[src/rtl/wb_pkg.sv]
// wb_pkg: shared widths, entry type and register-id legality check for the writeback arbiter
package wb_pkg;
  localparam int DATA_W = 32;
  localparam int ID_W = 6;
  localparam int NUM_REGS = 32;
  typedef struct packed {
    logic [ID_W-1:0] id;
    logic [DATA_W-1:0] data;
  } wb_entry_t;
  function automatic logic wb_id_legal(input logic [31:0] id, input int num_regs = NUM_REGS);
    return id != 32'd0 && id < 32'(num_regs);
  endfunction
endpackage

[src/rtl/wb_fifo2.sv]
// wb_fifo2: in-order 2-entry fifo with count and full/empty flags, push and pop allowed together
module wb_fifo2 #(
  parameter int W = 38
) (
  input  logic         clk,
  input  logic         rst,
  input  logic         push,
  input  logic         pop,
  input  logic [W-1:0] din,
  output logic [W-1:0] dout,
  output logic [1:0]   count,
  output logic         full,
  output logic         empty
);
  logic [W-1:0] mem [2];
  logic rd, wr;
  assign full = count == 2'd2;
  assign empty = count == 2'd0;
  assign dout = mem[rd];
  always_ff @(posedge clk)
    if (push) mem[wr] <= din;
  always_ff @(posedge clk)
    if (rst) begin
      count <= 2'd0;
      rd <= 1'b0;
      wr <= 1'b0;
    end else begin
      if (push) wr <= ~wr;
      if (pop) rd <= ~rd;
      count <= count + 2'(push) - 2'(pop);
    end
endmodule

[src/rtl/writeback_arbiter.sv]
// writeback_arbiter: round-robin merge of alu and load writebacks into one filtered register-file write port
module writeback_arbiter #(
  parameter int DATA_W = wb_pkg::DATA_W,
  parameter int ID_W = wb_pkg::ID_W,
  parameter int NUM_REGS = wb_pkg::NUM_REGS
) (
  input  logic              clk,
  input  logic              rst,
  input  logic              alu_valid,
  output logic              alu_ready,
  input  logic [ID_W-1:0]   alu_id,
  input  logic [DATA_W-1:0] alu_data,
  input  logic              mem_valid,
  output logic              mem_ready,
  input  logic [ID_W-1:0]   mem_id,
  input  logic [DATA_W-1:0] mem_data,
  output logic              write,
  output logic [ID_W-1:0]   WriteRegID,
  output logic [DATA_W-1:0] WriteData,
  output logic [7:0]        drop_cnt,
  output logic              busy
);
  import wb_pkg::*;
  localparam int W = ID_W + DATA_W;
  logic [W-1:0] a_dout, m_dout;
  logic [1:0] a_cnt, m_cnt;
  logic a_full, a_empty, m_full, m_empty;
  logic rr, ga, gm, grant, legal;
  logic [ID_W-1:0] hid;
  logic [DATA_W-1:0] hdata;
  assign alu_ready = ~a_full;
  assign mem_ready = ~m_full;
  assign busy = |a_cnt | |m_cnt;
  wb_fifo2 #(.W(W)) u_alu (
    .clk(clk), .rst(rst), .push(alu_valid & alu_ready), .pop(ga), .din({alu_id, alu_data}),
    .dout(a_dout), .count(a_cnt), .full(a_full), .empty(a_empty)
  );
  wb_fifo2 #(.W(W)) u_mem (
    .clk(clk), .rst(rst), .push(mem_valid & mem_ready), .pop(gm), .din({mem_id, mem_data}),
    .dout(m_dout), .count(m_cnt), .full(m_full), .empty(m_empty)
  );
  always_comb begin
    ga = ~a_empty & (m_empty | ~rr);
    gm = ~m_empty & ~ga;
    grant = ga | gm;
    {hid, hdata} = ga ? a_dout : m_dout;
    legal = wb_id_legal(32'(hid), NUM_REGS);
  end
  always_ff @(posedge clk)
    if (rst) begin
      rr <= 1'b0;
      write <= 1'b0;
      WriteRegID <= '0;
      WriteData <= '0;
      drop_cnt <= 8'd0;
    end else begin
      if (~a_empty & ~m_empty) rr <= ~rr;
      write <= grant & legal;
      if (grant & legal) begin
        WriteRegID <= hid;
        WriteData <= hdata;
      end
      if (grant & ~legal & drop_cnt != 8'hFF) drop_cnt <= drop_cnt + 8'd1;
    end
endmodule

[config.mk]
export PLATFORM = ihp-sg13g2
export DESIGN_NAME = writeback_arbiter
export DESIGN_NICKNAME = d
export VERILOG_FILES = /design/src/rtl/wb_pkg.sv /design/src/rtl/wb_fifo2.sv /design/src/rtl/writeback_arbiter.sv
export SDC_FILE = /design/constraint.sdc
export NUM_CORES = 1
export LEC_CHECK = 0
export CAP_MARGIN = 20
export CORE_ASPECT_RATIO = 0.5
export CORE_MARGIN = 20
export CORE_UTILIZATION = 45
export CTS_CLUSTER_SIZE = 5
export DETAILED_ROUTE_END_ITERATION = 10
export DONT_BUFFER_PORTS = 1
export GPL_ROUTABILITY_DRIVEN = 0
export PLACE_DENSITY = 0.58
export SYNTH_ARGS = -nofsm -noshare
export SYNTH_HDL_FRONTEND = slang
export SYNTH_SLANG_ARGS = --single-unit
[constraint.sdc]
create_clock -name clk -period 1.5 [get_ports clk]
set_input_delay 0.225 -clock clk [delete_from_list [all_inputs] [get_ports clk]]
set_output_delay 0.225 -clock clk [all_outputs]
set_load 0.02 [all_outputs]
==> summary.md, run 1 <==
| Metric | Value |
|---|---|
| Status | complete, no violations |
| Final hold violation count | 0 |
| Number of synthesized register bits | 210 |
| Via count | 6317 |
| Cell taking the most area after synthesis | dfrbpq_1 |
| Initial antenna violation count | 0 |
| First-pass GRT wire length | 48500 um |
| Crit path capture type | flop |
| Fin crit period | 1390 ps |
| CTS Buf Count | 51 |
| Hold_sp | rst |
| Number of remaining DRC errors | 0 |
| Fmax | 0.719 GHz |
| R2R Path Start | u_alu.count[0] |
| Rows | 36 |
| Clock skew | 6.68 ps |
| Max-fanout violation count | 0 |
| Max cap viols | 0 |
| Worst VDD drop | 16.2 mV |
| Iter 0 DRT Violations | 221 |
| Critical path launch point | u_alu.count[0] |
| Drt total wl | 31900 um |
| WP data required | 1640 ps |
| Post-synthesis average cell area | 21.0 um^2 |
| Root Driver | buf_16 |
| Clk sinks | 210 |
| Pre-antenna DRT Iters | 4 |
| Sequential share of the synthesized area | 57.6% |
| Clock power share | 33.3% |
| PwrDens | 1030 nW/um^2 |
| Well Taps | 0 |
| Crit Path Category | flop to flop |
| I/O pin total | 130 |
| Hold WC Path Type | input pin to flop |
| CP max FO | 7 |
| Port Buffers | 0 |
| Max Buffers Root-to-Sink | 3 |
| Clock slew at reported path FFs | 20 ps |
| Power Total | 22900 uW |
| CP Launch Type | flop |
| Hold_buf cts | 0 |
| Synth unique cells | 31 |
| Switching pwr | 5050 uW |
| Final-layout fill cell count | 1948 |
| Top cell type's share of synthesized area | 57.6% |
| Clock Latency Late Sink | 260 ps |
| Ys flop type | dfrbpq_1 |
| Measured slew at the worst slew-check pin | 278 ps |
| Die Height | 181 um |
| Final net count | 1231 |
| Reg power frac | 47.7% |
| Period utilization | 92.8% |
| Most frequent cell after synthesis | dfrbpq_1 |
| Yosys Warn Count | 1 |
| Final setup fails | 0 |
| Effective utilization at floorplan | 46.7% |
| Total global-route track usage | 7.17% |
| Fin. max-slew vios | 0 |
| Comb pwr share | 19.0% |
| Pin count of the biggest net entering global routing | 59 |
| Leak | 1.17 uW |
| Antenna Nets Post-Route | 0 |
| Layout cell share with drive strength beyond 1 | 9.35% |
| Total core area | 38300 um^2 |
| Synthesized cell area | 17900 um^2 |
| Crit path DAT | 1530 ps |
| Grt total ovfl | 0 |
| CTS tree | done |
| Sw frac | 22.1% |
| Fin util | 58.0% |
| Die Wd | 322 um |
| Vias in the first global route | 6723 |
| # diodes | 0 |
| Routed length per placed instance | 27.7 um |
| Die Area | 58200 um^2 |
| Slew margin rel. | 88.9% |
| Synthesized instance count | 853 |
| Cells taking the most area after synthesis | dfrbpq_1, mux2_1, a21oi_1 |
| Dpl hpwl | 24500 um |
| Pint | 17800 uW |
| Vias per Instance | 5.47 |
| Synth top cells by count | dfrbpq_1, mux2_1, nand2_1 |
| H-tree Lvls | 3 |
| Synthesis-to-layout area growth | 24.2% |
## stage by stage
stage	instance area, um^2	std cells	hold WS, ps	setup WS, ps	setup TNS (ps)
6_report	22200	1155	20.7	109	0
5_1_grt	22200	1155	8.74	-2.42	-2.42
4_1_cts	22100	1149	12.2	50.6	0
3_5_place_dp	19500	1090	308	-26.8	-43.6
3_3_place_gp	19500	1090	307	45.2	0
2_1_floorplan	19400	1062	297	170	0
## layer usage
layer	up-vias	GRT usage (%)	wire length [um]
Metal3	24	11.8	14100
Metal1	3495	-	-
Metal2	2798	17.4	17800
Metal4	0	0	75
Metal5	-	0	0
## worst paths after layout
kind | endpoint | slack, ps | cells past startpoint
min | WriteData[30] | 20 | 1
max | WriteData[8] | 110 | 9
min reg2reg | u_alu.mem[1][15] | 310 | 1
max reg2reg | WriteData[8] | 110 | 9
## cells by family (layout without fill, tap and decap cells)
logic type             Yosys count  in the layout  synth area share, %
multiplexers                   191            191                 19.4
other                            1            210               0.0406
AND/OR/NAND/NOR                235            235                 11.1
buffers and inverters           74            167                 4.06
XOR/XNOR                         8              8                0.650
flip-flops                     210            210                 57.6
AO/OA/AOI/OAI                  134            134                 7.26
## power by group through the flow
stage	sequential (uW)	clock, uW	combinational, uW
6_report	10900	7610	4340
3_3_place_gp	11000	0	4260
3_5_place_dp	11000	0	4300
2_1_floorplan	10700	0	3630
5_1_grt	11100	7930	4840
4_1_cts	11000	7680	4340
## area by class of cell
type | instances | area [um^2] | share of cell area, %
clock buffer | 57 | 2590 | 11.6
inverter | 7 | 38.1 | 0.172
multi-input combinational | 568 | 6860 | 30.9
sequential | 210 | 10300 | 46.4
tie | 210 | 1520 | 6.87
timing repair buffer | 103 | 896 | 4.04
## critical path, cell delays in order (launching register included)
cell and delay [ps]:
dfrbpq_1 210, or2_2 180, a221oi_1 190, nand3_1 140, nand4_1 80, buf_2 100
buf_4 120, buf_2 110, nand2_1 70, a21oi_1 80
## registers in the layout (all words and copies together), names as in the netlist, named ones only
| register | flops |
|---|---|
| u_alu.mem | 76 |
| u_mem.mem | 76 |
| WriteData | 32 |
| drop_cnt | 8 |
| WriteRegID | 6 |
| u_alu.count | 2 |
| u_mem.count | 2 |
| rr | 1 |
| u_alu.rd | 1 |
| u_alu.wr | 1 |
| u_mem.rd | 1 |
| u_mem.wr | 1 |
| write | 1 |
## placed cells by master, fill, tap and decap left out, types with 4 or more instances in the layout
master / n
tiehi: 210
dfrbpq_1: 209
mux2_1: 191
nand2_1: 85
a21oi_1: 73
buf_1: 67
buf_16: 57
o21ai_1: 43
nand2b_1: 42
nor2b_1: 39
nor2_1: 26
buf_2: 24
a21oi_2: 11
nand3_1: 10
buf_4: 10
inv_1: 7
and2_1: 7
nand4_1: 5
xor2_1: 5
or2_1: 4
nor3_1: 4
## what timing repair did
| action | CTS | global route |
|---|---|---|
| gates resized for setup | 0 | 7 |
| endpoints found under the setup margin | 12 | 40 |
| setup buffers | 2 | 6 |
| pin swaps | 1 | 4 |
No activity file was read; power rests on OpenSTA's default activity.
==> run 2, diff against run 1 <==
ABC_AREA = 1   (was unset)
==> summary.md, run 2 <==
| Metric | Value |
|---|---|
| H-tree Lvls | 3 (unchanged) |
| Fmax | 0.701 GHz (was 0.719 GHz) |
| Pint | 20000 uW (was 17800 uW) |
| Synthesized instance count | 1078 (was 853) |
| I/O pin total | 130 (unchanged) |
| Sw frac | 26.2% (was 22.1%) |
| Setup TNS | 0 ps (unchanged) |
| Final net count | 1497 (was 1231) |
| Sequential share of the synthesized area | 57.2% (was 57.6%) |
| Port Buffers | 0 (unchanged) |
| Ys flop type | dfrbpq_1 (unchanged) |
| Layout cell share with drive strength beyond 1 | 11.9% (was 9.35%) |
| RSZ-0062 raised after global routing | true |
| Status | complete, no violations (unchanged) |
| Hold endpoint | u_alu.mem[1][4] (was WriteData[30]) |
| Root Driver | buf_16 (unchanged) |
| Total core area | 38400 um^2 (was 38300 um^2) |
| Hold_sp | alu_data[4] (was rst) |
| Fin crit period | 1430 ps (was 1390 ps) |
| Crit Path Category | flop to flop (unchanged) |
| Max Buffers Root-to-Sink | 3 (unchanged) |
| Total global-route track usage | 7.87% (was 7.17%) |
| R2r endpoint | WriteRegID[1] (was WriteData[8]) |
| Die Area | 58500 um^2 (was 58200 um^2) |
| CTS Buf Count | 51 (unchanged) |
| Leak | 1.11 uW (was 1.17 uW) |
| R2R Path Start | u_mem.count[1] (was u_alu.count[0]) |
| Most frequent cells in the layout | tiehi, dfrbpq_1, nand2_1, nor2_1, o21ai_1 (was tiehi, dfrbpq_1, mux2_1, nand2_1, a21oi_1) |
| Measured slew at the worst slew-check pin | 276 ps (was 278 ps) |
| Worst VDD drop | 33.7 mV (was 16.2 mV) |
| Vias per Instance | 5.31 (was 5.47) |
| Worst-path cell chain | nor2_2 -> nor2b_1 -> nor2_2 -> buf_8 -> nand2_1 -> o21ai_1 -> buf_1 -> nand3_1 -> inv_4 -> buf_16 -> buf_16 -> nor2_1 -> nor2_1 (was or2_2 -> a221oi_1 -> nand3_1 -> nand4_1 -> buf_2 -> buf_4 -> buf_2 -> nand2_1 -> a21oi_1) |
| Comb pwr share | 29.1% (was 19.0%) |
| Yosys Warn Count | 1 (unchanged) |
| Cells taking the most area after synthesis | dfrbpq_1, mux2_1, nand2_1 (was dfrbpq_1, mux2_1, a21oi_1) |
| Delay-heaviest family, CP | simple AND/OR/NAND/NOR gates (unchanged) |
| R2r setup slk | 70 ps (was 110 ps) |
| Clk sinks | 210 (unchanged) |
| Dpl hpwl | 27500 um (was 24500 um) |
| Clock skew | 5.59 ps (was 6.68 ps) |
| Fin util | 60.7% (was 58.0%) |
| Synthesis-to-layout area growth | 29.8% (was 24.2%) |
| Min-Delay Path Depth | 2 (was 1) |
| Number of synthesized register bits | 210 (unchanged) |
| Well Taps | 0 (unchanged) |
| Clock power share | 28.1% (was 33.3%) |
| Hold slack | 59.2 ps (was 20.7 ps) |
| Iter 0 DRT Violations | 266 (was 221) |
| Crit path DAT | 1560 ps (was 1530 ps) |
| Antenna Nets Post-Route | 0 (unchanged) |
| WP data required | 1640 ps (about the same) |
| Worst Path Buf+Inv | 5 (was 3) |
| Slew margin rel. | 89.0% (was 88.9%) |
| Via count | 7550 (was 6317) |
| Worst Reg-to-Reg Cells | 13 (was 9) |
| Routed length per placed instance | 25.0 um (was 27.7 um) |
| Final-layout fill cell count | 1998 (was 1948) |
| Post-synthesis average cell area | 16.7 um^2 (was 21.0 um^2) |
| Most frequent cell after synthesis | dfrbpq_1 (unchanged) |
| Clock Latency Late Sink | 260 ps (about the same) |
| # diodes | 0 (unchanged) |
| Number of remaining DRC errors | 0 (unchanged) |
| Worst stage delay on the critical path | 190 ps (was 210 ps) |
| CP Launch Type | flop (unchanged) |
| Pre-antenna DRT Iters | 4 (unchanged) |
| Final setup fails | 0 (unchanged) |
| Die Wd | 323 um (was 322 um) |
| Final hold violation count | 0 (unchanged) |
| CTS tree | done (unchanged) |
| Metal4 wire length | 384 um (was 75 um) |
| Top cell type's share of synthesized area | 57.2% (was 57.6%) |
| Crit path capture type | flop (unchanged) |
| Period utilization | 95.1% (was 92.8%) |
| CP max FO | 6 (was 7) |
| PwrDens | 1160 nW/um^2 (was 1030 nW/um^2) |
| Max-fanout violation count | 0 (unchanged) |
| Rows | 36 (unchanged) |
| Clock slew at reported path FFs | 20 ps (about the same) |
| Fin. max-slew vios | 0 (unchanged) |
| Slowest CP cell | dfrbpq_2 (was dfrbpq_1) |
| Grt total ovfl | 0 (unchanged) |
| Drt total wl | 35600 um (was 31900 um) |
| Vias in the first global route | 7879 (was 6723) |
| First-pass GRT wire length | 53900 um (was 48500 um) |
| Max cap viols | 0 (unchanged) |
| Effective utilization at floorplan | 46.8% (was 46.7%) |
| WL Metal2 | 18700 um (was 17800 um) |
| Reg power frac | 42.9% (was 47.7%) |
| Commonest non-fill, non-tap cell in the layout | tiehi (unchanged) |
| Hold WC Path Type | input pin to flop (unchanged) |
| Pin count of the biggest net entering global routing | 9 (was 59) |
| Metal3 routed WL | 16500 um (was 14100 um) |
| Synth unique cells | 26 (was 31) |
| Synthesized cell area | 18000 um^2 (was 17900 um^2) |
| Power Total | 27000 uW (was 22900 uW) |
| Biggest regs | u_alu.mem x76, u_mem.mem x76, WriteData x32 (unchanged) |
| Cell taking the most area after synthesis | dfrbpq_1 (unchanged) |
| Switching pwr | 7080 uW (was 5050 uW) |
| Die Height | 181 um (about the same) |
| Initial antenna violation count | 0 (unchanged) |
| Synth top cells by count | dfrbpq_1, nand2_1, nor2_1 (was dfrbpq_1, mux2_1, nand2_1) |
[run 2: timing repair]
item | in CTS | in global routing
pin swaps | 0 | 32
hold endpoints to repair | 8 | 0
setup endpoints to repair | 12 | 46
setup buffers | 0 | 15
hold buffers | 1 | 0
resized for setup | 4 | 75
[run 2: worst register-to-register path, stage by stage, from the launching register on]
cell      delay, ps
dfrbpq_2        190
nor2_2           70
nor2b_1          50
nor2_2          140
buf_8           120
nand2_1          50
o21ai_1          70
buf_1           100
nand3_1         150
inv_4           100
buf_16          100
buf_16           70
nor2_1           30
nor2_1           50
[run 2: cell families after synthesis]
kind of cell | count (synthesis) | share of synthesized area [%]
AO/OA/AOI/OAI | 210 | 10.6
XOR/XNOR | 7 | 0.565
buffers and inverters | 167 | 6.38
flip-flops | 210 | 57.2
multiplexers | 75 | 7.57
other | 1 | 0.0404
AND/OR/NAND/NOR | 408 | 17.6
[run 2: worst max-delay path by stage]
stage / from / to / slack [ps] / cells after the start
after global routing: u_mem.count[1] / WriteData[22] / -40 / 14
after global placement: flop / WriteData[25] / 20 / 8
final: u_mem.count[1] / WriteRegID[1] / 70 / 13
after detailed placement: flop / WriteData[13] / -7 / 8
after CTS: u_mem.count[1] / WriteData[24] / 20 / 12
after floorplan: flop / WriteData[12] / 270 / 9
[run 2: power by group through the flow]
stage / Sequential (uW) / Clock, uW / Combinational [uW]
global route: 11800 / 7920 / 8720
detailed placement: 11600 / 0 / 6720
global placement: 11600 / 0 / 6600
finish: 11600 / 7590 / 7870
floorplan: 11300 / 0 / 4770
CTS: 11600 / 7660 / 6790
[run 2: area by class of cell]
type                    instances  area, um^2  area share [%]
multi-input cells             700        6650            28.5
flip-flops and latches        210       10300            44.1
inverters                      95         526            2.26
clock buffers                  57        2590            11.1
tie cells                     210        1520            6.54
repair buffers                149        1740            7.46
[run 2: per-stage QoR]
stage,instances,setup slack [ps],area [um^2]
after detailed placement,1349,-7.11,20200
after CTS,1407,15.4,22800
final,1421,73.6,23300
after global placement,1349,16.4,20200
after floorplan,1287,268,19500
after global routing,1421,-35.9,23300
[run 2: metal layers]
layer   vias to the layer above  share of wire (%)  track usage [%]
Metal1                     4160                  -                -
Metal2                     3327                 52             17.9
Metal3                       63                 47             13.9
Metal4                        0                1.1                0
Metal5                        -                  0                0
==> run 3, diff against run 2 <==
CORE_UTILIZATION = 40   (was 45)
PLACE_DENSITY = 0.52   (was 0.58)
==> summary.md, run 3 (synthesized netlist as in run 2, its figures left out) <==
| Metric | Value |
|---|---|
| Status | complete, no violations (unchanged) |
| Initial antenna violation count | 0 (unchanged) |
| Via count | 7609 (was 7550) |
| R2r setup slk | 90 ps (was 70 ps) |
| Final-layout fill cell count | 2374 (was 1998) |
| Period utilization | 94.3% (was 95.1%) |
| Fin crit period | 1410 ps (was 1430 ps) |
| PwrDens | 1140 nW/um^2 (was 1160 nW/um^2) |
| R2R Path Start | u_mem.count[1] (unchanged) |
| Max cap viols | 0 (unchanged) |
| Measured slew at the worst slew-check pin | 259 ps (was 276 ps) |
| DP Cell Count | 1364 (was 1349) |
| CP max FO | 8 (was 6) |
| R2r endpoint | WriteData[24] (was WriteRegID[1]) |
| Final net count | 1504 (was 1497) |
| Routed length per placed instance | 25.6 um (was 25.0 um) |
| CTS tree | done (unchanged) |
| Clock slew at reported path FFs | 20 ps (about the same) |
| Dpl hpwl | 28400 um (was 27500 um) |
| Final hold violation count | 0 (unchanged) |
| Effective utilization at floorplan | 41.8% (was 46.8%) |
| Post-Layout Cell Count | 1428 (was 1421) |
| Port Buffers | 0 (unchanged) |
| CP Launch Type | flop (unchanged) |
| Fmax | 0.707 GHz (was 0.701 GHz) |
| Crit path DAT | 1550 ps (was 1560 ps) |
| Max layer used | Metal4 (unchanged) |
| Vias per Instance | 5.33 (was 5.31) |
| Fin. max-slew vios | 0 (unchanged) |
| Well Taps | 0 (unchanged) |
| Metal4 wire length | 405 um (was 384 um) |
| Dpl ws | -42.0 ps (was -7.11 ps) |
| Multi-input gate area | 6560 um^2 (was 6650 um^2) |
| Placed cell area | 20300 um^2 (was 20200 um^2) |
| Worst Setup EP | WriteData[24] (was WriteRegID[1]) |
| Final setup fails | 0 (unchanged) |
| WP data required | 1630 ps (was 1640 ps) |
| Biggest regs | u_alu.mem x76, u_mem.mem x76, WriteData x32 (unchanged) |
| H-tree Lvls | 3 (unchanged) |
| Pre-antenna DRT Iters | 4 (unchanged) |
| Total core area | 43000 um^2 (was 38400 um^2) |
| Max-fanout violation count | 0 (unchanged) |
| Clk sinks | 210 (unchanged) |
| CTS Buf Count | 51 (unchanged) |
| Critical path launch point | u_mem.count[1] (unchanged) |
| Die Area | 64500 um^2 (was 58500 um^2) |
| Root Driver | buf_16 (unchanged) |
| Clock skew | 6.62 ps (was 5.59 ps) |
| FF+latch area | 10300 um^2 (about the same) |
| WL Metal2 | 19000 um (was 18700 um) |
| # diodes | 0 (unchanged) |
| Number of remaining DRC errors | 0 (unchanged) |
| First-pass GRT wire length | 55500 um (was 53900 um) |
| Leak | 1.40 uW (was 1.11 uW) |
| Crit Path Category | flop to flop (unchanged) |
| Antenna Nets Post-Route | 0 (unchanged) |
| Crit path capture type | flop (unchanged) |
| Layout cell share with drive strength beyond 1 | 9.31% (was 11.9%) |
| Synthesis-to-layout area growth | 28.5% (was 29.8%) |
| Clock Latency Late Sink | 260 ps (about the same) |
| Grt total ovfl | 0 (unchanged) |
| Max Buffers Root-to-Sink | 3 (unchanged) |
| RSZ-0062 raised after global routing | true (unchanged) |
| Pin count of the biggest net entering global routing | 9 (unchanged) |
| Total global-route track usage | 7.38% (was 7.87%) |
| I/O pin total | 130 (unchanged) |
| Setup TNS | 0 ps (unchanged) |
| Vias in the first global route | 7972 (was 7879) |
| Rows | 38 (was 36) |
| Die Height | 190 um (was 181 um) |
| Hold WC Path Type | input pin to flop (unchanged) |
| Most frequent cells in the layout | dfrbpq_1, tiehi, nand2_1, nor2_1, o21ai_1 (was tiehi, dfrbpq_1, nand2_1, nor2_1, o21ai_1) |
| Slew margin rel. | 89.7% (was 89.0%) |
| Worst setup margin | 86.1 ps (was 73.6 ps) |
| Metal3 routed WL | 17200 um (was 16500 um) |
| Die Wd | 340 um (was 323 um) |
| Drt total wl | 36600 um (was 35600 um) |
| Worst VDD drop | 19.6 mV (was 33.7 mV) |
| Post-Layout Inst Area | 23100 um^2 (was 23300 um^2) |
| Iter 0 DRT Violations | 261 (was 266) |
| Worst Reg-to-Reg Cells | 14 (was 13) |
run 3: cell types whose count changed in the layout (fill, tap and decap cells not counted), sizes merged:
cell,delta
buf,+5
dlygate4sd3,+2
run 3: worst min-delay path by stage:
| stage | from | end | slack (ps) | depth (start not counted) |
|---|---|---|---|---|
| 2_1_floorplan | u_mem.rd | flop | 260 | 1 |
| 3_3_place_gp | u_alu.rd | u_alu.rd | 280 | 1 |
| 3_5_place_dp | u_mem.mem[0][18] | u_mem.mem[0][18] | 280 | 2 |
| 4_1_cts | rst | u_alu.wr | 3 | 1 |
| 5_1_grt | rst | u_alu.wr | 9 | 1 |
| 6_report | rst | u_alu.wr | 30 | 1 |
run 3: repair_timing:
item | 4_1_cts | 5_1_grt
endpoints found under the hold margin | 5 | 0
setup endpoints to repair | 12 | 47
hold buffers | 3 | 0
setup buffers | 0 | 4
gates resized for setup | 5 | 32
pin swaps | 0 | 4
run 3: stage by stage:
step                      hold slack, ps  util, %  power (uW)
after CTS                           2.98     53.3       26500
after global placement               276     47.2       18600
after detailed placement             281     47.2       18700
after floorplan                      263        -       16100
final                               25.7     53.7       26400
after global routing                9.07     53.7       27800
run 3: layer usage:
layer / vias to the layer above / global-route usage, %
Metal1: 4175 / -
Metal5: - / 0
Metal4: 0 / 0
Metal3: 55 / 12.9
Metal2: 3379 / 17.0
run 3: layout make-up:
| cell class | count | share of cell area [%] |
|---|---|---|
| flip-flops and latches | 210 | 44.6 |
| multi-input cells | 700 | 28.4 |
| clock buffers | 57 | 11.2 |
| repair buffers | 156 | 6.92 |
| tie cells | 210 | 6.60 |
| inverters | 95 | 2.27 |
run 3: power breakdown:
part | switching (uW) | internal, uW
sequential | 872 | 10700
clock | 2110 | 5500
combinational | 4000 | 3290
total | 6980 | 19500
run 3: worst max-delay path, cell delays in order, from the launching register on:
cell	delay, ps
dfrbpq_1	200
nor2_2	40
nor2b_1	70
nor2_2	60
buf_8	80
buf_1	60
o21ai_1	110
nor2_1	70
nand2_2	70
nand3_1	160
inv_4	80
buf_16	90
buf_8	70
nor2_1	30
nor2_1	70
